**config.mk**
```make
export PLATFORM = asap7
export DESIGN_NAME = periph_rd_mux
export DESIGN_NICKNAME = d
export VERILOG_FILES = /design/src/rtl/periph_rd_mux_pkg.sv /design/src/rtl/periph_rd_mux_onehot_enc.sv /design/src/rtl/periph_rd_mux.sv
export SDC_FILE = /design/constraint.sdc
export NUM_CORES = 1
export LEC_CHECK = 0
export BUFFER_PORTS_ARGS = -buffer_cell BUFx3_ASAP7_75t_R
export CAP_MARGIN = 10
export CELL_PAD_IN_SITES_DETAIL_PLACEMENT = 0
export CELL_PAD_IN_SITES_GLOBAL_PLACEMENT = 1
export CORE_MARGIN = 1.2
export CORE_UTILIZATION = 41
export CORNER = BC
export CTS_CLUSTER_SIZE = 20
export DETAILED_ROUTE_END_ITERATION = 10
export GPL_ROUTABILITY_DRIVEN = 1
export PLACE_DENSITY = 0.95
export SLEW_MARGIN = 15
export SYNTH_ARGS = -nofsm -noshare
export SYNTH_HDL_FRONTEND = slang
export SYNTH_SLANG_ARGS = --single-unit
```
**constraint.sdc**
```tcl
# times in ps, capacitances in fF
create_clock -name clk -period 810 [get_ports clk]
set_clock_uncertainty 5 [all_clocks]
set_input_delay 40.5 -clock clk [delete_from_list [all_inputs] [get_ports clk]]
set_output_delay 40.5 -clock clk [all_outputs]
set_load 2 [all_outputs]
```
**src/rtl/periph_rd_mux_pkg.sv**
```systemverilog
// Shared definitions for the peripheral read-return path: FSM encodings,
// the word returned on failed reads, and the decoder's channel map.
package periph_rd_mux_pkg;

    typedef enum logic [1:0] {
        ST_IDLE = 2'd0,
        ST_WAIT = 2'd1,
        ST_ERR  = 2'd2
    } state_e;

    // Recognisable filler so a core reading a dead or illegal address sees a pattern.
    localparam logic [31:0] DEFAULT_RDATA = 32'h66666666;

    localparam int CH_RAM   = 0;
    localparam int CH_UART  = 1;
    localparam int CH_GPIO  = 2;
    localparam int CH_MULT  = 3;
    localparam int CH_DIV   = 4;
    localparam int CH_BCD   = 5;
    localparam int CH_DPRAM = 6;

endpackage

```
**src/rtl/periph_rd_mux_onehot_enc.sv**
```systemverilog
// One-hot to binary index encoder with a legality flag; shared with the
// address decoder checks.
module periph_rd_mux_onehot_enc #(
    parameter int N  = 8,
    parameter int IW = (N > 1) ? $clog2(N) : 1
) (
    input  logic [N-1:0]  onehot_i,
    output logic [IW-1:0] idx_o,
    output logic          is_onehot_o
);

    // OR-reduction: each set bit contributes its own index; exact only when one-hot.
    always_comb begin
        idx_o = '0;
        for (int i = 0; i < N; i++) begin
            if (onehot_i[i]) begin
                idx_o = idx_o | IW'(i);
            end
        end
    end

    assign is_onehot_o = (onehot_i != '0) && ((onehot_i & (onehot_i - N'(1))) == '0);

endmodule

```
**src/rtl/periph_rd_mux.sv**
```systemverilog
// Read-return multiplexer between the core read port and NCH peripherals,
// with per-slave wait states, illegal-select detection and a hung-slave timeout.
module periph_rd_mux
    import periph_rd_mux_pkg::*;
#(
    parameter int              NCH          = 8,
    parameter int              DW           = 32,
    parameter int              TIMEOUT      = 15,
    parameter logic [DW-1:0]   DEFAULT_DATA = DEFAULT_RDATA
) (
    input  logic              clk,
    input  logic              resetn,
    input  logic              rd_req,
    input  logic [NCH-1:0]    cs,
    input  logic [NCH*DW-1:0] slv_rdata,
    input  logic [NCH-1:0]    slv_ready,
    output logic [DW-1:0]     mem_rdata,
    output logic              mem_rbusy,
    output logic              err_flag,
    output logic              err_timeout,
    output logic [NCH-1:0]    err_cs,
    input  logic              err_clr,
    output logic [1:0]        dbg_state_o
);

    localparam int IW = (NCH > 1) ? $clog2(NCH) : 1;
    localparam int CW = $clog2(TIMEOUT + 1);

    state_e          state_q;
    logic [NCH-1:0]  cs_q;
    logic [CW-1:0]   cnt_q;
    logic [DW-1:0]   rdata_q;
    logic            err_flag_q;
    logic            err_timeout_q;
    logic [NCH-1:0]  err_cs_q;

    logic [NCH-1:0]  enc_in;
    logic [IW-1:0]   sel_idx;
    logic            enc_onehot;
    logic [DW-1:0]   sel_rdata;
    logic            sel_ready;

    // Legality is only judged on the incoming cs in IDLE; afterwards the
    // encoder indexes the captured cs_q, so one encoder serves both roles.
    assign enc_in = (state_q == ST_IDLE) ? cs : cs_q;

    periph_rd_mux_onehot_enc #(
        .N  (NCH),
        .IW (IW)
    ) u_enc (
        .onehot_i    (enc_in),
        .idx_o       (sel_idx),
        .is_onehot_o (enc_onehot)
    );

    assign sel_rdata = slv_rdata[sel_idx*DW +: DW];
    assign sel_ready = slv_ready[sel_idx];

    always_ff @(posedge clk or negedge resetn) begin
        if (!resetn) begin
            state_q       <= ST_IDLE;
            cs_q          <= '0;
            cnt_q         <= '0;
            rdata_q       <= '0;
            err_flag_q    <= 1'b0;
            err_timeout_q <= 1'b0;
            err_cs_q      <= '0;
        end else begin
            // Clear first so an error captured in the same cycle overrides it.
            if (err_clr) begin
                err_flag_q    <= 1'b0;
                err_timeout_q <= 1'b0;
                err_cs_q      <= '0;
            end
            case (state_q)
                ST_IDLE: begin
                    if (rd_req) begin
                        cs_q  <= cs;
                        cnt_q <= '0;
                        state_q <= enc_onehot ? ST_WAIT : ST_ERR;
                    end
                end
                ST_WAIT: begin
                    if (sel_ready) begin
                        rdata_q <= sel_rdata;
                        state_q <= ST_IDLE;
                    end else if (cnt_q == CW'(TIMEOUT - 1)) begin
                        rdata_q       <= DEFAULT_DATA;
                        err_flag_q    <= 1'b1;
                        err_timeout_q <= 1'b1;
                        err_cs_q      <= cs_q;
                        state_q       <= ST_IDLE;
                    end else begin
                        cnt_q <= cnt_q + CW'(1);
                    end
                end
                ST_ERR: begin
                    rdata_q       <= DEFAULT_DATA;
                    err_flag_q    <= 1'b1;
                    err_timeout_q <= 1'b0;
                    err_cs_q      <= cs_q;
                    state_q       <= ST_IDLE;
                end
                default: begin
                    state_q <= ST_IDLE;
                end
            endcase
        end
    end

    assign mem_rbusy   = (state_q == ST_WAIT) || (state_q == ST_ERR);
    assign mem_rdata   = rdata_q;
    assign err_flag    = err_flag_q;
    assign err_timeout = err_timeout_q;
    assign err_cs      = err_cs_q;
    assign dbg_state_o = state_q;

endmodule

```
==> flow_metrics.env, run 1 <==
export IMPL_status="finished, violations left"
export IMPL_violations="negative hold slack"
export IMPL_nNetsFinal=1359
export IMPL_ys_types=40
export IMPL_cpMaxStageDelayCell="DFFASRHQNx1"
export IMPL_portBuffers=320
export IMPL_crit_start="dbg_state_o[1]"
export IMPL_postCtsSetupRepairBufs=0
export IMPL_grt_pass1_vias=8498
export IMPL_clock_sinks=56
export IMPL_drt_total_wl_um=3070
export IMPL_syn_inst=774
export IMPL_path_clk_slew_ps=24
export IMPL_diodes=0
export IMPL_fin_crit_sh_pct=69.0
export IMPL_timing_slew_headroom_pct=24.3
export IMPL_grt_pass1_wl_um=4610
export IMPL_cp_arrival_ps=588
export IMPL_start_util_pct=41.7
export IMPL_critical_path_class="flop to flop"
export IMPL_syn_area_um2=96.0
export IMPL_hold_buffers=0
export IMPL_synth_ff_type="DFFASRHQNx1"
export IMPL_setup_viol=0
export IMPL_tightestPinTransition_ps=242
export IMPL_end_kind="flop"
export IMPL_wl_per_cell_um=2.57
export IMPL_cts_buffers_inserted=5
export IMPL_endpoint="mem_rdata[24]"
export IMPL_r2r_slack_ps=251
export IMPL_fin_ws_ps=251
export IMPL_die_h_um=17.7
export IMPL_syn_avg_cell_area_um2=0.124
export IMPL_placed_area_um2=124
export IMPL_hold_class="input pin to asynchronous set/reset pin"
export IMPL_grt_max_degree=133
export IMPL_insertion_delay_ps=46
export IMPL_rsz0062_at_grt="false"
export IMPL_ios=321
export IMPL_die_area_um2=313
export IMPL_ff2ff_path_depth=9
export IMPL_finalHoldViolCount=3
export IMPL_cts_repair_resized=0
export IMPL_htree_levels=2
export IMPL_max_stage_delay_ps=108
export IMPL_powerDensity_mw_per_mm2=3670
export IMPL_routabilityCongestion=0.585
export IMPL_drc=0
export IMPL_syn2layout_area_growth_pct=30.2
export IMPL_timing_rr_end="mem_rdata[24]"
export IMPL_critPathMaxFanout=70
export IMPL_dp_final_hpwl_um=2390
export IMPL_start_kind="flop"
export IMPL_yosys_warnings=1
export IMPL_overflow=0
export IMPL_fp_row_count=56
export IMPL_rr_startpoint="dbg_state_o[1]"
export IMPL_vias_per_cell=7.69
export IMPL_whs_ps=-3.19
export IMPL_ys_seq_area_share_pct=22.1
export IMPL_dr_pass1_iters=4
export IMPL_dp_slack_ps=222
export IMPL_coreArea_um2=230
export IMPL_drt_initial_drc_count=359
export IMPL_path_cells="NAND2x2 > OR5x1 > BUFx3 > NAND2x2 > BUFx6f > AO221x2 > AO211x2 > NAND3x2 > OA21x2"
export IMPL_async_flop_share_pct=100
export IMPL_track_usage_pct=11.3
export IMPL_die_x_um=17.7
export IMPL_cts_root_buf="BUFx4"
export IMPL_fin_setup_tns_ps=0
export IMPL_period_needed_ps=559
export IMPL_layout_drive_gt1_share_pct=49.7
export IMPL_p_leak_nw=76.3
export IMPL_path_common_cell="NAND2x2"
export IMPL_slew_viol_final=0
export IMPL_fin_area_um2=125
export IMPL_clock_path_buffers=2
export IMPL_ant_nets=0
export IMPL_ir_drop_mv=1.90
export IMPL_finalPower_mw=0.459
export IMPL_ys_seq_elements=56
export IMPL_maxCapViolCount=0
export IMPL_cp_required_ps=839
export IMPL_cts_tree="built"
export IMPL_fmax_mhz=1790
export IMPL_vias=9199
-- registers in the layout, summed over array words and instances, names as in the netlist --
signal       cells
cnt_q            4
err_timeout      1
mem_rdata       32
cs_q             8
dbg_state_o      2
err_cs           8
err_flag         1
-- per-layer routing --
metal / wire length, um / GRT usage [%] / part of all wire [%]
M2: 1010 / 24.4 / 33
M6: 0 / 0 / 0
M3: 1340 / 20.6 / 44
M7: 0 / 0 / 0
M5: 294 / 6.24 / 9.6
M4: 430 / 4.55 / 14
-- power by group --
| part | leakage [nW] | internal [mW] | switching, mW |
|---|---|---|---|
| sequential | 6.61 | 0.115 | 0.0141 |
| clock | 0.768 | 0.0254 | 0.0366 |
| combinational | 68.9 | 0.149 | 0.119 |
| total | 76.3 | 0.290 | 0.170 |
-- worst min path at each step --
stage	slack, ps	startpoint	to	depth (start not counted)
floorplan	19	resetn	cnt_q[0]	0
global placement	45	err_timeout	err_timeout	2
detailed placement	45	err_timeout	err_timeout	2
CTS	1	cs[0]	cs_q[0]	2
global route	1	cs[0]	cs_q[0]	2
finish	-3	resetn	mem_rdata[28]	1
-- cell usage after synthesis (2+ instances only) --
library cell | instances | area (um2)
AO221x1 | 3 | 0.437
INVx1 | 50 | 2.19
AO33x2 | 32 | 4.67
AND3x1 | 86 | 7.52
AND2x2 | 15 | 1.31
DFFASRHQNx1 | 56 | 21.2
AO221x2 | 2 | 0.321
OAI21x1 | 2 | 0.233
BUFx3 | 9 | 0.787
AO21x1 | 77 | 6.74
AO31x2 | 32 | 7.46
OR3x1 | 12 | 1.05
AOI211x1 | 9 | 1.57
OR2x2 | 6 | 0.525
NAND2x1 | 146 | 12.8
BUFx6f | 10 | 1.46
NAND2x2 | 3 | 0.437
NOR2x1 | 11 | 0.962
OA21x2 | 46 | 4.69
OA211x2 | 24 | 2.80
NAND3x1 | 6 | 0.962
OR4x1 | 3 | 0.306
OAI22x1 | 16 | 2.33
AND4x1 | 7 | 0.714
AO211x2 | 7 | 1.63
OR5x1 | 2 | 0.233
OA22x2 | 32 | 4.67
BUFx2 | 58 | 4.23
-- through the flow --
stage / util, % / cells
global placement: 53.7 / 1187
detailed placement: 53.7 / 1187
finish: 54.3 / 1196
global route: 54.3 / 1196
floorplan: - / 829
CTS: 54.2 / 1195
-- worst max-delay path: cells and delay by family (launching register included) --
kind	cells	cell delay [ps]
buffers and inverters	2	70
and+or+nand+nor	4	190
AOI/OAI and AO/OA	3	139
DFF	1	108
-- placed cells by master, fill, tap and decap left out, drive strengths merged, types with 2 or more instances in the layout --
master	synthesis	final
AND3	86	86
AO221	5	5
AND2	15	15
AO21	77	77
NAND2	149	149
NOR2	11	11
AND4	7	7
BUF	78	331
OAI21	2	2
OR4	3	3
OR3	12	12
OA21	46	46
OA211	24	24
AO31	32	32
AO33	32	32
OAI22	16	16
TIEHI	1	56
INV	50	51
AO211	7	7
OR2	6	6
DFFASRHQN	56	56
AOI211	9	9
OR5	2	2
OA22	32	32
NAND3	7	7
-- final cells by class --
| type | count | area, um2 |
|---|---|---|
| inverters | 50 | 2.19 |
| clock buffers | 6 | 0.744 |
| repair buffers | 325 | 28.7 |
| well taps | 112 | 3.27 |
| multi-input cells | 589 | 66.0 |
| clock inverters | 2 | 0.408 |
| tie cells | 56 | 2.45 |
| flip-flops and latches | 56 | 21.2 |
| fillers | 1270 | 105 |
-- cell families (layout without fill, tap and decap cells) --
family / count (synthesis) / count (layout) / share of synthesized area [%]
AO/OA/AOI/OAI: 288 / 288 / 40.0
flip-flops: 56 / 56 / 22.1
buffers and inverters: 128 / 383 / 9.14
XOR/XNOR: 1 / 1 / 0.167
other: 1 / 56 / 0.0456
AND/OR/NAND/NOR: 300 / 300 / 28.5
Note: power is estimated with default switching activity, not from simulation.
==> inputs of run 2 (changes only) <==
Settings changed: CORE_UTILIZATION 41 to 34, PLACE_DENSITY 0.95 to 0.9.
Clock period 810 ps to 510 ps, I/O delays scaled along.
==> run 2 against run 1 <==
Compared with the run above: the run now ends clean; clock power is 63% higher; final cell count is 2.8% higher; critical path depth stayed put; routed wire length is 5.5% higher; count of clock-buffer cells in the layout stayed put.
==> flow_metrics.env, run 2 (synthesis results as in run 1) <==
export IMPL_status="finished clean"
export IMPL_postCtsSetupRepairBufs=0
export IMPL_cp_required_ps=538
export IMPL_start_kind="flop"
export IMPL_insertion_delay_ps=46
export IMPL_drc=0
export IMPL_finalHoldViolCount=0
export IMPL_cts_tree="built"
export IMPL_grt_pass1_vias=8624
export IMPL_clock_path_buffers=2
export IMPL_critical_path_class="flop to flop"
export IMPL_overflow=0
export IMPL_wl_per_cell_um=2.64
export IMPL_drt_initial_drc_count=244
export IMPL_coreArea_um2=276
export IMPL_drt_total_wl_um=3240
export IMPL_powerDensity_mw_per_mm2=5800
export IMPL_largest_reg_flops=32
export IMPL_fin_crit_sh_pct=74.0
export IMPL_track_usage_pct=10.1
export IMPL_nNetsFinal=1383
export IMPL_htree_levels=2
export IMPL_min_from="cs[2]"
export IMPL_finalPower_mw=0.735
export IMPL_top_usage_layer="M2"
export IMPL_cts_root_buf="BUFx4"
export IMPL_tightestPinTransition_ps=228
export IMPL_start_util_pct=34.8
export IMPL_path_clk_slew_ps=25
export IMPL_whs_ps=1.40
export IMPL_critPathMaxFanout=66
export IMPL_dp_slack_ps=136
export IMPL_maxCapViolCount=0
export IMPL_cp_arrival_ps=406
export IMPL_cts_buffers_inserted=5
export IMPL_m2_usage_pct=22.9
export IMPL_grt_pass1_wl_um=4720
export IMPL_slew_viol_final=0
export IMPL_rsz0062_at_grt="false"
export IMPL_finalNonFillerCells=1230
export IMPL_fin_ws_ps=133
export IMPL_fin_setup_tns_ps=0
export IMPL_ant_nets=0
export IMPL_fmax_mhz=2650
export IMPL_m3_usage_pct=18.1
export IMPL_ios=321
export IMPL_portBuffers=320
export IMPL_dp_final_hpwl_um=2490
export IMPL_vias=9481
export IMPL_clock_sinks=56
export IMPL_dr_pass1_iters=4
export IMPL_routabilityCongestion=0.562
export IMPL_syn2layout_area_growth_pct=32.0
export IMPL_p_leak_nw=77.5
export IMPL_fin_area_um2=127
export IMPL_die_area_um2=369
export IMPL_die_h_um=19.2
export IMPL_diodes=0
export IMPL_period_needed_ps=377
export IMPL_layout_commonest_cell="BUFx3"
export IMPL_vias_per_cell=7.71
export IMPL_die_x_um=19.2
export IMPL_timing_slew_headroom_pct=28.7
export IMPL_rr_startpoint="dbg_state_o[1]"
export IMPL_m4_usage_pct=2.75
export IMPL_final_util_pct=46.0
export IMPL_ir_drop_mv=2.45
export IMPL_setup_viol=0
export IMPL_end_kind="flop"
export IMPL_grt_max_degree=73
export IMPL_fp_row_count=61
export IMPL_layout_drive_gt1_share_pct=50.8
export IMPL_hold_class="input pin to flop"
export IMPL_placed_area_um2=124
export IMPL_layout_common_cells="BUFx3 (330), NAND2x1 (145), AND3x1 (86)"
export IMPL_crit_start="dbg_state_o[1]"
export IMPL_placed_cells=1204
[run 2: cell count changes in the layout (fill, tap and decap cells not counted), sizes merged]
| cell | delta |
|---|---|
| CKINVDC | -1 |
| BUF | +24 |
| INV | +1 |
[run 2: worst max-delay path, cell delays in order (launching register included)]
cell,delay [ps]
DFFASRHQNx1,52
NAND2x2,34
OR5x1,39
BUFx3,45
AND3x1,29
AO221x2,23
AO211x2,29
BUFx3,45
AO31x2,23
OA21x2,16
[run 2: routing by layer]
metal  routed length (um)  part of all wire [%]
M2                   1130                    35
M3                   1390                    43
M4                    364                    11
M5                    359                    11
M6                      0                     0
M7                      0                     0
[run 2: power by group]
group          switching, mW  internal (mW)
Clock                 0.0605         0.0406
Sequential            0.0199          0.183
Combinational          0.193          0.238
[run 2: timing repair]
action	in CTS	in global routing
gates resized for setup	0	0
hold endpoints to repair	31	5
hold buffers	17	1
[run 2: final cells by class]
type | count | area (um2)
tie | 56 | 2.45
inverter | 50 | 2.19
fill | 1427 | 149
timing repair buffer | 349 | 30.3
sequential | 56 | 21.2
tap | 122 | 3.56
clock buffer | 6 | 0.744
clock inverter | 2 | 0.204
multi-input combinational | 589 | 66.0
[run 2: worst paths after layout]
| path | endpoint | slack [ps] | cells after the start |
|---|---|---|---|
| worst min-delay path | cs_q[2] | 1 | 3 |
| max in group asynchronous | mem_rdata[4] | 445 | 3 |
| worst min register to register | err_timeout | 46 | 2 |
| worst max register to register | mem_rdata[17] | 133 | 9 |
| worst max-delay path | mem_rdata[17] | 133 | 9 |
| min in group asynchronous | cs_q[1] | 2 | 3 |
==> inputs of run 3 (changes only) <==
Clock period 510 ps to 340 ps, I/O delays scaled along.
==> run 3 against run 2 <==
Compared with the run above: critical path depth is 1 lower; largest power group unchanged; routed wire length fell by 0.40%; non-clock buffer count is 14 higher; count of clock-buffer cells in the layout unchanged; total power up 50%; sequential power up 48%; worst setup slack got worse by 120 ps; global-route usage shrank 0.062 points; flip-flop and latch count unchanged; first-iteration DRC count increased by 22%; via count shrank 0.31%.
==> flow_metrics.env, run 3 (synthesis results as in run 1) <==
export IMPL_status="finished clean"
export IMPL_nNetsFinal=1397
export IMPL_fmax_mhz=3070
export IMPL_min_to="err_flag"
export IMPL_max_stage_delay_ps=54
export IMPL_fill_cells=1442
export IMPL_clock_sinks=56
export IMPL_finalHoldViolCount=0
export IMPL_wl_m4_um=404
export IMPL_cpMaxStageDelayCell="OR5x1"
export IMPL_layout_common_cells="BUFx3 (331), NAND2x1 (145), AND3x1 (86)"
export IMPL_critPathMaxFanout=27
export IMPL_grt_max_degree=75
export IMPL_die_h_um=19.2
export IMPL_period_needed_ps=326
export IMPL_dr_pass1_iters=4
export IMPL_drc=0
export IMPL_vias=9452
export IMPL_end_kind="flop"
export IMPL_track_usage_pct=10.0
export IMPL_maxCapViolCount=0
export IMPL_placed_cells=1211
export IMPL_rr_startpoint="dbg_state_o[0]"
export IMPL_clock_path_buffers=2
export IMPL_cts_root_buf="BUFx4"
export IMPL_multi_input_area_um2=66.0
export IMPL_wl_m3_um=1390
export IMPL_whs_ps=2.41
export IMPL_dp_final_hpwl_um=2500
export IMPL_cts_repair_resized=0
export IMPL_ios=321
export IMPL_critical_path_class="flop to flop"
export IMPL_cp_required_ps=368
export IMPL_cts_tree="built"
export IMPL_r2r_slack_ps=14
export IMPL_layout_drive_gt1_share_pct=51.4
export IMPL_insertion_delay_ps=46
export IMPL_cp_arrival_ps=354
export IMPL_finalNonFillerCells=1244
export IMPL_start_kind="flop"
export IMPL_grt_pass1_wl_um=4660
export IMPL_timing_slew_headroom_pct=47.2
export IMPL_die_area_um2=369
export IMPL_finalPower_mw=1.11
export IMPL_fin_setup_tns_ps=0
export IMPL_routabilityCongestion=0.588
export IMPL_placed_area_um2=125
export IMPL_wl_m2_um=1090
export IMPL_fin_area_um2=128
export IMPL_die_x_um=19.2
export IMPL_timing_rr_end="mem_rdata[9]"
export IMPL_wl_per_cell_um=2.60
export IMPL_diodes=0
export IMPL_tightestPinTransition_ps=169
export IMPL_drt_initial_drc_count=298
export IMPL_fp_row_count=61
export IMPL_ant_nets=0
export IMPL_hold_class="input pin to flop"
export IMPL_slew_viol_final=0
export IMPL_coreArea_um2=276
export IMPL_ff2ff_path_depth=8
export IMPL_start_util_pct=34.8
export IMPL_ir_drop_mv=3.25
export IMPL_p_leak_nw=79.0
export IMPL_rsz0062_at_grt="false"
export IMPL_setup_viol=0
export IMPL_path_clk_slew_ps=26
export IMPL_portBuffers=320
export IMPL_hold_depth=4
export IMPL_fin_crit_sh_pct=95.9
export IMPL_ff_latch_area_um2=21.2
export IMPL_cts_buffers_inserted=5
export IMPL_min_from="err_clr"
export IMPL_path_cells="NAND2x2 > OR5x1 > NAND2x2 > AO221x2 > AO211x2 > BUFx6f > AO31x2 > OA21x2"
export IMPL_largest_reg_flops=32
export IMPL_syn2layout_area_growth_pct=33.7
export IMPL_powerDensity_mw_per_mm2=8610
export IMPL_grt_pass1_vias=8658
export IMPL_vias_per_cell=7.60
export IMPL_drt_total_wl_um=3230
export IMPL_htree_levels=2
export IMPL_path_common_cell="NAND2x2"
export IMPL_overflow=0
export IMPL_layout_commonest_cell="BUFx3"
[run 3: changes by cell type in the layout (fill, tap and decap cells not counted)]
cell          delta
INVx5            -2
BUFx3            +1
INVx4            +1
BUFx6f           +6
BUFx2            +7
CKINVDCx5p33     +1
[run 3: final cells by class]
cell class	instances	area share, %
multi-input combinational	589	51.4
timing repair buffer	363	24.8
sequential	56	16.5
tap	122	2.77
tie	56	1.91
inverter	50	1.70
clock buffer	6	0.579
clock inverter	2	0.318
[run 3: repair_timing]
item | in CTS | in global routing
endpoints found under the hold margin | 67 | 2
setup buffers | 0 | 0
hold buffers | 23 | 2
[run 3: worst max-delay path by stage]
stage | startpoint | cells past startpoint | slack [ps] | end
5_1_grt | dbg_state_o[0] | 8 | 7 | mem_rdata[9]
6_report | dbg_state_o[0] | 8 | 14 | mem_rdata[9]
2_1_floorplan | dbg_state_o[0] | 10 | 62 | mem_rdata[31]
3_3_place_gp | dbg_state_o[0] | 8 | 30 | mem_rdata[27]
3_5_place_dp | dbg_state_o[0] | 8 | 25 | mem_rdata[25]
4_1_cts | dbg_state_o[0] | 8 | 22 | mem_rdata[6]
[run 3: metrics by stage]
stage / setup WS [ps] / util, %
CTS: 22.4 / 46.5
global route: 6.61 / 46.6
global placement: 30.1 / 45.5
finish: 13.9 / 46.6
detailed placement: 25.1 / 45.5
floorplan: 61.7 / -
[run 3: per-layer routing]
layer | vias up | GRT usage [%] | share of wire [%]
M7 | - | 0 | 0
M3 | 789 | 18.4 | 43
M4 | 228 | 3.62 | 13
M2 | 4943 | 21.7 | 34
M5 | 2 | 5.87 | 11
M1 | 3490 | - | -
M6 | 0 | 0 | 0
[run 3: report_power, final]
part,internal (mW),switching [mW]
Combinational,0.360,0.293
Sequential,0.274,0.0267
Clock,0.0606,0.0896
Total,0.695,0.410
[run 3: critical path, delay by kind of cell, from the launching register on]
| family | cells | cell delay [ps] |
|---|---|---|
| buffers and inverters | 1 | 28 |
| and+or+nand+nor | 3 | 100 |
| DFF | 1 | 52 |
| AOI/OAI and AO/OA | 4 | 111 |
